[src/rtl/updown_counter_pkg.sv]
// -----------------------------------------------------------------------------
// updown_counter_pkg
// Shared types and defaults for the parametrised up/down counter.
//   dir_e  : count direction (ud input)
//   mode_e : end-of-range behaviour (sat_mode input)
//   DEF_WIDTH / DEF_PRESCALE : default parameter values for the counter.
// -----------------------------------------------------------------------------
package updown_counter_pkg;

   typedef enum logic {DIR_DOWN = 1'b0, DIR_UP = 1'b1} dir_e;
   typedef enum logic {MODE_WRAP = 1'b0, MODE_SAT = 1'b1} mode_e;

   localparam int DEF_WIDTH    = 8;
   localparam int DEF_PRESCALE = 5_000_000;

endpackage : updown_counter_pkg

[src/rtl/updown_counter_param_prescaler.sv]
// -----------------------------------------------------------------------------
// tick_prescaler
// Clock-enable generator: produces a one-cycle tick every PRESCALE enabled
// clock cycles. Only built when UPDOWN_COUNTER_PRESCALE_EN is defined.
// Ports:
//   clk  in  1  clock
//   rst  in  1  synchronous active-low reset (clears the phase counter)
//   en   in  1  advance enable; en=0 freezes the phase counter
//   tick out 1  high while the phase counter sits at PRESCALE-1
// -----------------------------------------------------------------------------
`ifdef UPDOWN_COUNTER_PRESCALE_EN
module tick_prescaler
   import updown_counter_pkg::*;
#(
   parameter int PRESCALE = DEF_PRESCALE
) (
   input  logic clk,
   input  logic rst,
   input  logic en,
   output logic tick
);

   localparam int             CW   = $clog2(PRESCALE) + 1;
   localparam logic [CW-1:0]  LAST = CW'(PRESCALE - 1);

   logic [CW-1:0] phase_reg;

   always_ff @(posedge clk) begin
      if (!rst) begin
         phase_reg <= '0;
      end else if (en) begin
         phase_reg <= (phase_reg == LAST) ? '0 : phase_reg + CW'(1);
      end
   end

   // Tick is decoded from the phase so it lines up with the cycle the
   // counter sits at its last value; the parent gates it with en.
   assign tick = (phase_reg == LAST);

endmodule : tick_prescaler
`endif

[src/rtl/updown_counter_param.sv]
// -----------------------------------------------------------------------------
// updown_counter_param
// Parametrised up/down counter with enable, parallel load, wrap/saturate
// mode, terminal-count and wrap / saturation-hit pulses.
// Optional prescaler: define UPDOWN_COUNTER_PRESCALE_EN to step only once
// every PRESCALE enabled cycles; otherwise one step per enabled clock.
// Parameters: WIDTH, MODULUS (2 <= MODULUS <= 2**WIDTH), PRESCALE (>= 1).
// Ports:
//   clk      in   1      clock
//   rst      in   1      synchronous active-low reset
//   en       in   1      count enable (load ignores it)
//   ud       in   1      1 = up, 0 = down
//   sat_mode in   1      1 = saturate, 0 = wrap
//   load     in   1      parallel load strobe (beats stepping)
//   load_val in   WIDTH  value to load, clamped to MODULUS-1
//   count    out  WIDTH  registered count
//   tc       out  1      combinational terminal count for the current direction
//   wrap     out  1      one-cycle pulse after a wrapping step
//   sat_hit  out  1      one-cycle pulse after a step blocked by saturation
// -----------------------------------------------------------------------------
module updown_counter_param
   import updown_counter_pkg::*;
#(
   parameter int WIDTH    = DEF_WIDTH,
   parameter int MODULUS  = 2 ** WIDTH,
   parameter int PRESCALE = DEF_PRESCALE
) (
   input  logic             clk,
   input  logic             rst,
   input  logic             en,
   input  logic             ud,
   input  logic             sat_mode,
   input  logic             load,
   input  logic [WIDTH-1:0] load_val,
   output logic [WIDTH-1:0] count,
   output logic             tc,
   output logic             wrap,
   output logic             sat_hit
);

   // One extra bit so that MODULUS itself (up to 2**WIDTH) and the borrow of
   // 0-1 are representable without aliasing.
   localparam logic [WIDTH:0] MOD_W = (WIDTH + 1)'(MODULUS);
   localparam logic [WIDTH:0] MAX_W = (WIDTH + 1)'(MODULUS - 1);
   localparam logic [WIDTH:0] ONE_W = (WIDTH + 1)'(1);

   logic             tick;
   logic             step;
   dir_e             dir;
   mode_e            mode;

   logic [WIDTH-1:0] count_reg, count_next;
   logic             wrap_reg, wrap_next;
   logic             sat_hit_reg, sat_hit_next;

   logic [WIDTH:0]   count_w;
   logic [WIDTH:0]   sum_up;
   logic [WIDTH:0]   diff_down;

`ifdef UPDOWN_COUNTER_PRESCALE_EN
   tick_prescaler #(
      .PRESCALE (PRESCALE)
   ) u_prescaler (
      .clk  (clk),
      .rst  (rst),
      .en   (en),
      .tick (tick)
   );
`else
   // PRESCALE is always >= 1, so this is a constant 1: one step per clock.
   assign tick = (PRESCALE >= 1);
`endif

   assign step = en && tick;
   assign dir  = dir_e'(ud);
   assign mode = mode_e'(sat_mode);

   assign count_w   = {1'b0, count_reg};
   assign sum_up    = count_w + ONE_W;
   assign diff_down = count_w - ONE_W;

   always_comb begin
      count_next   = count_reg;
      wrap_next    = 1'b0;
      sat_hit_next = 1'b0;
      if (load) begin
         count_next = ({1'b0, load_val} >= MOD_W) ? MAX_W[WIDTH-1:0] : load_val;
      end else if (step) begin
         if (dir == DIR_UP) begin
            // Reaching MODULUS means we were already at the top.
            if (sum_up == MOD_W) begin
               if (mode == MODE_SAT) begin
                  sat_hit_next = 1'b1;
               end else begin
                  count_next = '0;
                  wrap_next  = 1'b1;
               end
            end else begin
               count_next = sum_up[WIDTH-1:0];
            end
         end else begin
            // A borrow out of the extra bit means we were at zero.
            if (diff_down[WIDTH]) begin
               if (mode == MODE_SAT) begin
                  sat_hit_next = 1'b1;
               end else begin
                  count_next = MAX_W[WIDTH-1:0];
                  wrap_next  = 1'b1;
               end
            end else begin
               count_next = diff_down[WIDTH-1:0];
            end
         end
      end
   end

   always_ff @(posedge clk) begin
      if (!rst) begin
         count_reg   <= '0;
         wrap_reg    <= 1'b0;
         sat_hit_reg <= 1'b0;
      end else begin
         count_reg   <= count_next;
         wrap_reg    <= wrap_next;
         sat_hit_reg <= sat_hit_next;
      end
   end

   assign count   = count_reg;
   assign wrap    = wrap_reg;
   assign sat_hit = sat_hit_reg;
   assign tc      = (dir == DIR_UP) ? (count_w == MAX_W) : (count_reg == '0);

endmodule : updown_counter_param

[config.mk]
export PLATFORM = asap7
export DESIGN_NAME = updown_counter_param
export DESIGN_NICKNAME = d
export VERILOG_FILES = /design/src/rtl/updown_counter_pkg.sv /design/src/rtl/updown_counter_param_prescaler.sv /design/src/rtl/updown_counter_param.sv
export SDC_FILE = /design/constraint.sdc
export NUM_CORES = 1
export LEC_CHECK = 0
export BUFFER_PORTS_ARGS = -buffer_cell BUFx2_ASAP7_75t_R
export CELL_PAD_IN_SITES_DETAIL_PLACEMENT = 1
export CELL_PAD_IN_SITES_GLOBAL_PLACEMENT = 2
export CORE_MARGIN = 1
export CORE_UTILIZATION = 29
export CORNER = WC
export CTS_BUF_LIST = BUFx16f_ASAP7_75t_R
export CTS_CLUSTER_SIZE = 28
export DETAILED_ROUTE_END_ITERATION = 7
export PLACE_DENSITY = 0.79
export SETUP_SLACK_MARGIN = 2.0
export SKIP_LAST_GASP = 1
export SLEW_MARGIN = 25
export SYNTH_ARGS = -nofsm -noshare
export SYNTH_HDL_FRONTEND = slang
export SYNTH_SLANG_ARGS = --single-unit
[constraint.sdc]
# times in ps, capacitances in fF
create_clock -name clk -period 450 [get_ports clk]
set_input_delay 135 -clock clk [delete_from_list [all_inputs] [get_ports clk]]
set_output_delay 135 -clock clk [all_outputs]
set_load 3 [all_outputs]
==> results of run 1 <==
-- per-layer routing --
metal	GRT usage (%)	up-vias	share of wire [%]
M7	0	-	0
M6	0	0	0
M5	3.14	0	5.3
M4	1.80	14	5.6
M3	10.4	45	49
M2	10.4	599	40
M1	-	457	-
-- power by group through the flow --
stage | combinational [uW] | clock (uW) | sequential [uW]
floorplan | 20.4 | 0 | 24.1
global placement | 23.3 | 0 | 24.8
detailed placement | 23.5 | 0 | 24.8
CTS | 24.5 | 47.6 | 24.3
global route | 25.7 | 48.3 | 24.4
finish | 24.5 | 47.2 | 24.3
-- timing repair --
item / CTS / global route
setup buffers: 5 / 1
pin swaps: 3 / 0
endpoints found under the setup margin: 1 / 1
gates resized for setup: 2 / 0
-- cell usage after synthesis, drive strengths merged --
cell type,instances
INV,14
BUF,12
AND4,10
DFFHQN,10
AND3,8
AND2,5
AO21,5
AO31,5
AO32,5
NOR2,5
OR4,5
AOI21,3
NAND2,3
OR3,3
AND5,2
AOI22,2
OA211,2
OA21,2
OR2,2
XNOR2,2
AO221,1
AO22,1
-- logic make-up after synthesis --
kind of cell	Yosys count	synth area share, %
and+or+nand+nor	43	32.8
AOI/OAI and AO/OA	26	27.7
buffers and inverters	26	14.2
DFF	10	22.7
xor gates and xnor gates	2	2.50
-- stage by stage --
stage                     setup WS [ps]  total power (uW)  area, um2  instances  util, %
final                             -14.7              96.0       17.3        189     40.5
after global routing              -25.7              98.4       17.3        189     40.5
after CTS                         -16.8              96.3       17.2        188     40.4
after detailed placement          -4.61              48.3       15.8        179     37.1
after global placement            -4.79              48.0       15.8        179     37.1
after floorplan                  -0.628              44.5       13.1        107        -
-- area by class of cell --
| cell class | count | area, um2 |
|---|---|---|
| Fill cell | 292 | 25.4 |
| Multi-Input combinational cell | 71 | 8.15 |
| Timing Repair Buffer | 42 | 3.16 |
| Sequential cell | 10 | 2.92 |
| Tap cell | 48 | 1.40 |
| Clock buffer | 3 | 0.962 |
| Inverter | 14 | 0.656 |
| Clock inverter | 1 | 0.0583 |
-- worst max path at each step --
stage / to / slack [ps] / cells after the start
finish: tc / -15 / 5
detailed placement: tc / -5 / 5
floorplan: tc / -0.6 / 5
global placement: tc / -5 / 5
CTS: tc / -17 / 5
global route: tc / -26 / 5
==> results.txt, run 1 <==
Along the worst hold path, the cell count comes to 2. The part of the power in registers is 25.3%. The die area is 74.8 um2.

The Yosys warning count came out at 1. Grouping stages by cell kind, the critical path spends the most delay in simple AND/OR/NAND/NOR gates. In this run the cell area of the synthesized design comes to 12.8 um2. Leaving out fill and tap cells, the most frequent cells in the layout are 39 x BUFx2, 11 x INVx1, 10 x AND4x1, 10 x DFFHQNx1, 8 x AND3x1. The number of setup violations in the final report is 1. The mean post-synth cell area is 0.120 um2. The via count of the first global-routing pass came to 1121. The kind of capture point of the worst setup path is an output pin. The path with the worst hold slack has its endpoint at count[2].

Synthesis produced a netlist with a net count of 121. The worst hold path startpoint is load_val[2]. The number of buffers added on ports came out at 24. The run finished, with violations left. The final antenna diode count is 0.

The initial utilization of the core area, before any placement, comes to 30.1%. The most critical setup path has its startpoint at count[1]. Compared with the post-synthesis result, the final layout area differs by 34.9%.

Once detail routing completed, the nets flagged for antenna violations numbered 0. TritonCTS built the clock tree. Detailed routing inserted a total of 1115 vias. The region available for standard cell placement spans 42.7 um2. The commonest non-fill, non-tap cell in the layout is BUFx2. The final-report max-slew violation count came out at 0. The count of cell types in the netlist is 26. The total number of clock tree sinks is 10. The reg2reg setup slack came out at 41 ps. The final weighted congestion in routability-driven placement is 0.479.

The number of placement rows is 24. The residual overflow from global routing is 0. The total half-perimeter wirelength after legalization and detailed placement came out at 241 um. The maximum clock frequency is 2150 MHz. The worst pin sits at a relative slew slack of 68.6%.

The endpoint of the worst-slack reg-to-reg timing path is count[5]. For the final routed database, the setup TNS stands at -14.7 ps. The biggest area contributor in the post-synthesis netlist is DFFHQNx1.

The critical path's largest stage delay is 103 ps. The net switching power of the design came out at 24.4 uW. The clock skew came out at 1.44 ps. For the finished layout, the period the worst path requires is 465 ps. Once routing completed, OpenROAD measured the worst setup slack at -14.7 ps.

The clock transition at the registers of the reported paths is 12 ps. Combinational cells account for 25.5% of the total power. Setup repair after global routing could not meet its margin everywhere. Measured along the y axis, the die boundary spans 8.65 um. The clock latency reported for the late side of the worst-skew pair came out at 48 ps. The data arrival at the endpoint of the critical path is 330 ps. The area share of the leading cell type in the synthesized netlist came out at 22.7%.

The number of DRC markers in iteration 0 is 26. The net count of the finished layout is 156. In the finished design, the share of the clock period the worst path needs comes to 103%. The maximum number of pins on one net before global-route repair came out at 16.

Summed over all cells, the static leakage comes to 0.207 uW. The count of maximum capacitance violations came out at 0. The checks that failed: negative setup slack. For this block, wires on M2 add up to 120 um.

The clock passes through at most 2 buffers. 25 I/O pins were placed. The hold violation count in the final report is 0. The number of cell instances on the worst register-to-register path is 8. Before antenna repair, the detailed router went through 2 iterations. The number of DRC violations after detailed routing is 0. At the pin with the least slew margin, the transition time is 101 ps.

Detailed routing placed a total of 17 um of wire on M4. In the post-synthesis netlist, the biggest area contributors are DFFHQNx1 23%, AO31x2 9.1%, AND4x1 8.0%, AND3x1 5.5%, BUFx6f 4.5%. The required time of the worst setup path is 315 ps.

Global routing used 5.28% of the available tracks. The cell internal power dissipation is 71.4 uW. The worst supply voltage drop on vdd came out at 1410 uV.

The worst register-to-register path begins at count[1]. The first global-routing pass estimated 496 um of wire. Counting flops and latches in the post-synthesis netlist gives 10.

CTS built an H-tree with a depth of 1. The M3 wire length came out at 147 um. The register with the most flip-flops in the layout has 8 of them. The part of the power in the clock network came out at 49.2%. The setup path with the least slack is of type flip-flop to output pin. Hold timing on the final database bottoms out at a slack of 120 ps. The signal on the critical path passes through NOR2x2 -> AND5x2 -> AND3x1 -> AO21x1 -> BUFx3.

After detailed routing, the average wire length per cell comes to 1.59 um. The detailed-route vias per instance is 5.90. The share of synthesized area occupied by flip-flops and latches came out at 22.7%. From left edge to right edge, the die measures 8.65 um. The routed wire length is 301 um. The maximum fanout along the worst path came out at 4. In this run, post-CTS hold repair placed 0 buffers. The category of the worst setup path launch point is a flip-flop.

The tree is rooted in a BUFx16f. The number of buffers created by CTS is 3. The slowest stage of the critical path belongs to the cell DFFHQNx1. The kind of path behind the tightest hold check is input pin to flip-flop. Net switching is 25.4% of the power. The power per cell area is 5550 nW/um2. The critical path buffer and inverter count came out at 1. The share of layout cells above drive strength 1 came out at 49.6%. In the synthesized netlist, the number of instances is 107.
No activity file was read; power rests on OpenSTA's default activity.
==> inputs of run 2 (changes only) <==
--- a/config.mk
+++ b/config.mk
@@ -13,5 +13,4 @@
 export CORNER = WC
 export CTS_BUF_LIST = BUFx16f_ASAP7_75t_R
-export CTS_CLUSTER_SIZE = 28
 export DETAILED_ROUTE_END_ITERATION = 7
 export PLACE_DENSITY = 0.79
==> constraint.sdc (replaced) <==
# times in ps, capacitances in fF
create_clock -name clk -period 450 [get_ports clk]
set_input_delay 90 -clock clk [delete_from_list [all_inputs] [get_ports clk]]
set_output_delay 90 -clock clk [all_outputs]
set_load 3 [all_outputs]
==> run 2 against run 1 <==
Clock power hardly changed. The flow now finishes without violations. Critical endpoint unchanged. Clock skew is 0.11 ps higher. Combinational power hardly changed. Via count is 3.9% lower. Largest cell class unchanged. Setup slack better by 30 ps.
==> results.txt, run 2 (synthesized netlist as in run 1, its figures left out) <==
The number of DRC violations after detailed routing came to 0 (unchanged). The required time of the worst setup path is 360 ps (+45 ps). The total length of routed M4 wires came out at 19 um (+12%). The total global routing track utilization is 5.09% (-0.19 points). The critical path is of the flip-flop to output pin type. For hold timing, the worst endpoint is count[1].

The top cell types in the final layout, fill and taps aside, are 39 x BUFx2, 12 x INVx1, 10 x DFFHQNx1. The number of hold-repair buffers added at the cts stage came out at 0 (unchanged). The length of routed wiring on M2 was 124 um (+3.3%). The count of maximum capacitance violations is 0 (unchanged).

The maximum clock frequency was 2300 MHz (+6.9%). The shortest clock period the worst path allows after layout came to 435 ps (-30.2 ps). The reg2reg setup slack is 32 ps (-10 ps). The die area is 74.8 um2 (unchanged).

The total number of clock tree sinks came out at 10 (unchanged). The initial core utilization was 30.1% (unchanged). The height of the die is 8.65 um (unchanged). The number of stages on the worst hold path came out at 2 (unchanged).

The final weighted congestion in routability-driven placement is 0.482 (+0.48%). The worst supply voltage drop on vdd came out at 1310 uV (-6.9%). The growth of design area from synthesis to finish is 31.9%. The final-report max-slew violation count came to 0 (unchanged). The residual overflow from global routing is 0 (unchanged). The cell area after placement came out at 15.3 um2 (-3.3%).

The worst hold path belongs to the class input pin to flip-flop. The fraction of the cycle the final worst path needs is 96.6% (-6.7 points). The category of the worst setup path launch point is a flip-flop. The root cell of the clock tree is BUFx16f. The commonest non-fill, non-tap cell in the layout is BUFx2. The global-route wire length before repair came out at 482 um (-2.8%). The data arrival at the endpoint of the critical path is 345 ps (+15 ps).

The non-filler instance count after layout came out at 186 (-1.6%). The number of placement rows was 24 (unchanged). The M3 wire length came out at 137 um (-6.8%). The number of flip-flops under the largest register name is 8 (unchanged). The first-pass detailed-route iteration total is 2 (unchanged). The clock skew came out at 1.55 ps (+0.110 ps).

In this run the critical register-to-register path is captured at count[0]. The hold violation count in the final report is 0 (unchanged). The worst-case headroom to the max-slew limit is 59.5% (-9.0 points).

The total half-perimeter wirelength after legalization and detailed placement came out at 229 um (-4.9%). The clock transition at the registers of the reported paths came out at 12 ps (about the same). The number of buffers added on ports is 24 (unchanged). The routed wire length was 299 um (-0.66%). The floorplan core area came out at 42.7 um2 (unchanged).

The routed via count is 1071 (-3.9%). The static leakage power is 0.195 uW (-5.7%). Setup repair after global routing left no endpoint under its margin. The number of setup violations in the final report is 0 (-1). The power per cell area is 5640 nW/um2 (+1.7%). The maximum number of pins on one net before global-route repair came out at 16 (unchanged).

The top-level I/O count came out at 25 (unchanged). The number of cell instances on the worst register-to-register path came out at 6 (-2). The die width is 8.65 um (unchanged).

The clock latency reported for the late side of the worst-skew pair is 48 ps (about the same). The worst register-to-register path begins at count[1]. The net count of the finished layout was 153 (-1.9%).

The number of DRC markers in iteration 0 came out at 13 (-50%). The via count of the first global-routing pass came out at 1076 (-4.0%). The H-tree depth came out at 1 (unchanged).

The worst hold path startpoint is load_val[1]. The number of buffers created by CTS is 3 (unchanged). The maximum fanout along the worst path came out at 4 (unchanged). The mean routed wirelength per cell came out at 1.61 um (+0.94%). TritonCTS built the clock tree.

The share of layout cells above drive strength 1 is 47.8% (-1.8 points). The clock tree buffer depth is 2 (unchanged). The smallest hold slack was 75.3 ps (-45.1 ps). The final core area utilization came out at 39.7% (-0.89 points). The run finished with clean final reports. The transition time at the pin with the least slew margin is 130 ps (+28.9 ps). The final antenna diode count is 0 (unchanged). The remaining antenna violation count after routing came out at 0 (unchanged).

STA classifies the critical path endpoint as an output pin. The detailed-route vias per instance came out at 5.76 (-2.4%). The post-route setup TNS came out at 0 ps (+14.7 ps).

The summed area of non-filler cells in the final layout came out at 16.9 um2 (-2.2%). The number of instances in the placed design is 174 (-2.8%).
run 2: through the flow:
| step | total power, uW | setup WS, ps |
|---|---|---|
| after floorplan | 44.0 | 40.5 |
| after global placement | 47.0 | 19.6 |
| after detailed placement | 47.3 | 12.8 |
| after CTS | 95.2 | 5.23 |
| after global routing | 98.1 | 6.95 |
| final | 95.5 | 15.4 |
run 2: worst max path at each step:
stage / start / endpoint / slack, ps / cells past startpoint
5_1_grt: count[1] / tc / 7 / 5
2_1_floorplan: count[0] / tc / 40 / 6
4_1_cts: count[1] / tc / 5 / 4
3_3_place_gp: ud / count[0] / 20 / 6
3_5_place_dp: ud / count[0] / 13 / 6
6_report: count[1] / tc / 15 / 5
run 2: layer usage:
metal  part of all wire [%]  GRT usage [%]  vias up
M4                      6.4           1.69       17
M2                       41           10.6      560
M5                      6.0           3.14        0
M6                        0              0        0
M3                       46           9.48       43
M1                        -              -      451
M7                        0              0        -
run 2: final cells by class:
cell class,instances,area (um2)
clock buffers,3,0.962
clock inverters,1,0.0583
fillers,277,25.8
inverters,14,0.642
multi-input cells,71,8.11
flip-flops and latches,10,2.92
well taps,48,1.40
repair buffers,39,2.84
run 2: worst max-delay path, stage by stage (launching register included):
cell and delay [ps]:
DFFHQNx1 96, NOR2x1 32, AND5x2 56, AND3x1 38, AO21x1 32, BUFx2 40
run 2: power by group:
group,internal [uW],switching [uW],total [uW],leakage (uW)
logic,12.1,12.2,24.5,0.146
registers,22.7,1.21,23.9,0.0275
clock network,36.4,10.7,47.1,0.0219
total,71.1,24.2,95.5,0.195
run 2: repair_timing:
action / 4_1_cts / 5_1_grt
gates cloned: 0 / 0
endpoints found under the setup margin: 1 / 1
pin swaps: 1 / 1
gates resized for setup: 2 / 0
setup buffers: 5 / 3
==> inputs of run 3 (changes only) <==
CELL_PAD_IN_SITES_DETAIL_PLACEMENT = 0   (was 1)
CELL_PAD_IN_SITES_GLOBAL_PLACEMENT = 1   (was 2)
CORE_UTILIZATION = 37   (was 29)
GPL_ROUTABILITY_DRIVEN = 0   (was unset)
PLACE_DENSITY = 0.81   (was 0.79)
==> run 3 against run 2 <==
Via count grew 6.0%. Clock skew shrank 0.066 ps. Die area shrank 17%. Utilization grew 10 points. Register-to-register slack gained 4 ps. Power shrank 0.69%. Routed wire length shrank 2.3%. Final cell count shrank 5.4%. Final area shrank 2.8%. Critical path type unchanged. Critical endpoint unchanged. Largest power group unchanged.
==> results.txt, run 3 (synthesized netlist as in run 1, its figures left out) <==
The run finished with clean final reports. Setup repair after global routing left no endpoint under its margin. The kind of capture point of the worst setup path is an output pin. The number of DRC markers in iteration 0 came out at 16 (+3).

The number of cell instances on the worst register-to-register path came to 6 (unchanged). The number of flip-flops under the largest register name was 8 (unchanged). The post-route setup TNS was 0 ps (unchanged). The via count of the first global-routing pass is 1113 (+3.4%). TritonCTS built the clock tree. The clock tree buffer depth is 2 (unchanged). The top-level I/O count came to 25 (unchanged). The signal on the critical path passes through AND4x1 -> AND4x2 -> AO21x1 -> BUFx2. The final antenna diode count was 0 (unchanged).

The tree is rooted in a BUFx16f. The worst supply voltage drop on vdd came to 6720 uV (+410%). The global-route wire length before repair is 481 um (-0.21%).

The data arrival at the endpoint of the critical path came out at 352 ps (+8 ps). The remaining antenna violation count after routing came out at 0 (unchanged). The critical-path cell with the highest stage delay is DFFHQNx1. The clock skew came out at 1.49 ps (-0.0661 ps). The height of the die was 7.89 um (-8.8%). The number of buffers created by CTS is 3 (unchanged). The number of fill cells came to 187 (-32%).

The initial core utilization came to 38.8% (+8.7 points). The number of buffers added on ports came out at 24 (unchanged). The M3 wire length came out at 136 um (-0.73%). The clock latency reported for the late side of the worst-skew pair was 48 ps (about the same). The transition time at the pin with the least slew margin was 128 ps (-1.37 ps). In this run the most critical hold path is launched from load_val[4].

The detailed-route vias per instance came out at 6.45 (+12%). The number of setup violations in the final report is 0 (unchanged). The critical register-to-register path startpoint is count[0]. The setup path with the least slack is of type flip-flop to output pin.

The hold violation count in the final report came out at 0 (unchanged). The maximum fanout along the worst path is 6 (+2). The count of maximum capacitance violations is 0 (unchanged).

Signal routing reaches up to M5. The mean routed wirelength per cell came out at 1.66 um (+3.2%). The commonest non-fill, non-tap cell in the layout is BUFx2. The routed wire length came to 292 um (-2.3%).

The number of DRC violations after detailed routing came to 0 (unchanged). The required time of the worst setup path is 360 ps (about the same). The length of routed wiring on M2 is 113 um (-8.9%). The clock transition at the registers of the reported paths came out at 12 ps (about the same). The kind of path behind the tightest hold check is input pin to flip-flop. The net count of the finished layout is 149 (-2.6%). The first-pass detailed-route iteration total was 2 (unchanged). The overall power of the completed layout is 94.8 uW (-0.69%). The number of placement rows came to 21 (-13%). The static leakage power is 0.190 uW (-2.5%).

The shortest clock period the worst path allows after layout came out at 442 ps (+7.58 ps). The maximum clock frequency is 2260 MHz (-1.7%). The H-tree depth came out at 1 (unchanged).

The number of stages on the worst hold path is 2 (unchanged). The total number of clock tree sinks came to 10 (unchanged). The power per cell area came out at 5760 nW/um2 (+2.1%). The total half-perimeter wirelength after legalization and detailed placement came out at 220 um (-3.8%). The smallest hold slack came out at 75.2 ps (-0.0878 ps).

The final-report max-slew violation count is 0 (unchanged). The maximum number of pins on one net before global-route repair is 16 (unchanged). The critical path's largest stage delay is 95 ps (about the same). The die area came out at 62.2 um2 (-17%). The path with the worst hold slack has its endpoint at count[4].

The fraction of the cycle the final worst path needs is 98.3% (+1.7 points). Compared with the post-synthesis result, the final layout area differs by 28.3%. The reg2reg setup slack came to 36 ps (+4 ps). The routed via count came out at 1135 (+6.0%). The die width is 7.89 um (-8.8%).

The share of layout cells above drive strength 1 is 46.3% (-1.6 points). STA classifies the critical path startpoint as a flip-flop. The total length of routed M4 wires was 28 um (+47%). The floorplan core area came out at 33.1 um2 (-23%). The endpoint of the worst-slack reg-to-reg timing path is count[0]. The top cell types in the final layout, fill and taps aside, are 35 x BUFx2, 12 x INVx1, 10 x DFFHQNx1. The worst-case headroom to the max-slew limit is 60.0% (+0.43 points). The number of hold-repair buffers added at the cts stage came out at 0 (unchanged). The residual overflow from global routing came out at 0 (unchanged). The total global routing track utilization came out at 6.21% (+1.1 points).
-- run 3: per-layer routing --
layer  track usage, %  vias to the layer above
M7                  0                        -
M6                  0                        0
M5               2.45                        0
M4               2.36                       13
M3               12.3                       75
M2               13.3                      604
M1                  -                      443
-- run 3: worst max-delay path by stage --
| stage | startpoint | to | slack, ps |
|---|---|---|---|
| floorplan | count[0] | tc | 40 |
| detailed placement | count[2] | count[0] | 30 |
| global placement | count[2] | count[0] | 39 |
| finish | count[0] | tc | 8 |
| CTS | count[0] | tc | 11 |
| global route | count[0] | tc | 3 |
-- run 3: power by group --
part | total (uW) | internal (uW) | switching [uW]
logic | 23.4 | 11.5 | 11.8
registers | 24.2 | 22.7 | 1.45
clock network | 47.2 | 36.4 | 10.8
-- run 3: critical path, delay by kind of cell (launching register included) --
kind | cells | cell delay [ps]
AO/OA/AOI/OAI | 1 | 42
AND/OR/NAND/NOR | 2 | 125
buffers and inverters | 1 | 40
flip-flops | 1 | 95
-- run 3: final cells by class --
cell class	count	area (um2)	area share, %
Timing Repair Buffer	35	2.55	15.5
Inverter	14	0.642	3.90
Sequential cell	10	2.92	17.7
Clock buffer	3	0.962	5.85
Multi-Input combinational cell	71	8.11	49.2
Tap cell	42	1.22	7.44
Clock inverter	1	0.0583	0.354
-- run 3: what timing repair did --
item,CTS,global route
setup buffers,4,0
gates resized for setup,2,0
setup endpoints to repair,1,0
-- run 3: through the flow --
stage | worst slack, ps | utilization, % | instances | cell area [um2]
after floorplan | 40.5 | - | 107 | 12.8
after global placement | 38.6 | 45.7 | 168 | 15.1
after detailed placement | 30.4 | 45.7 | 168 | 15.1
after CTS | 10.7 | 49.8 | 176 | 16.5
after global routing | 3.19 | 49.8 | 176 | 16.5
final | 7.86 | 49.8 | 176 | 16.5
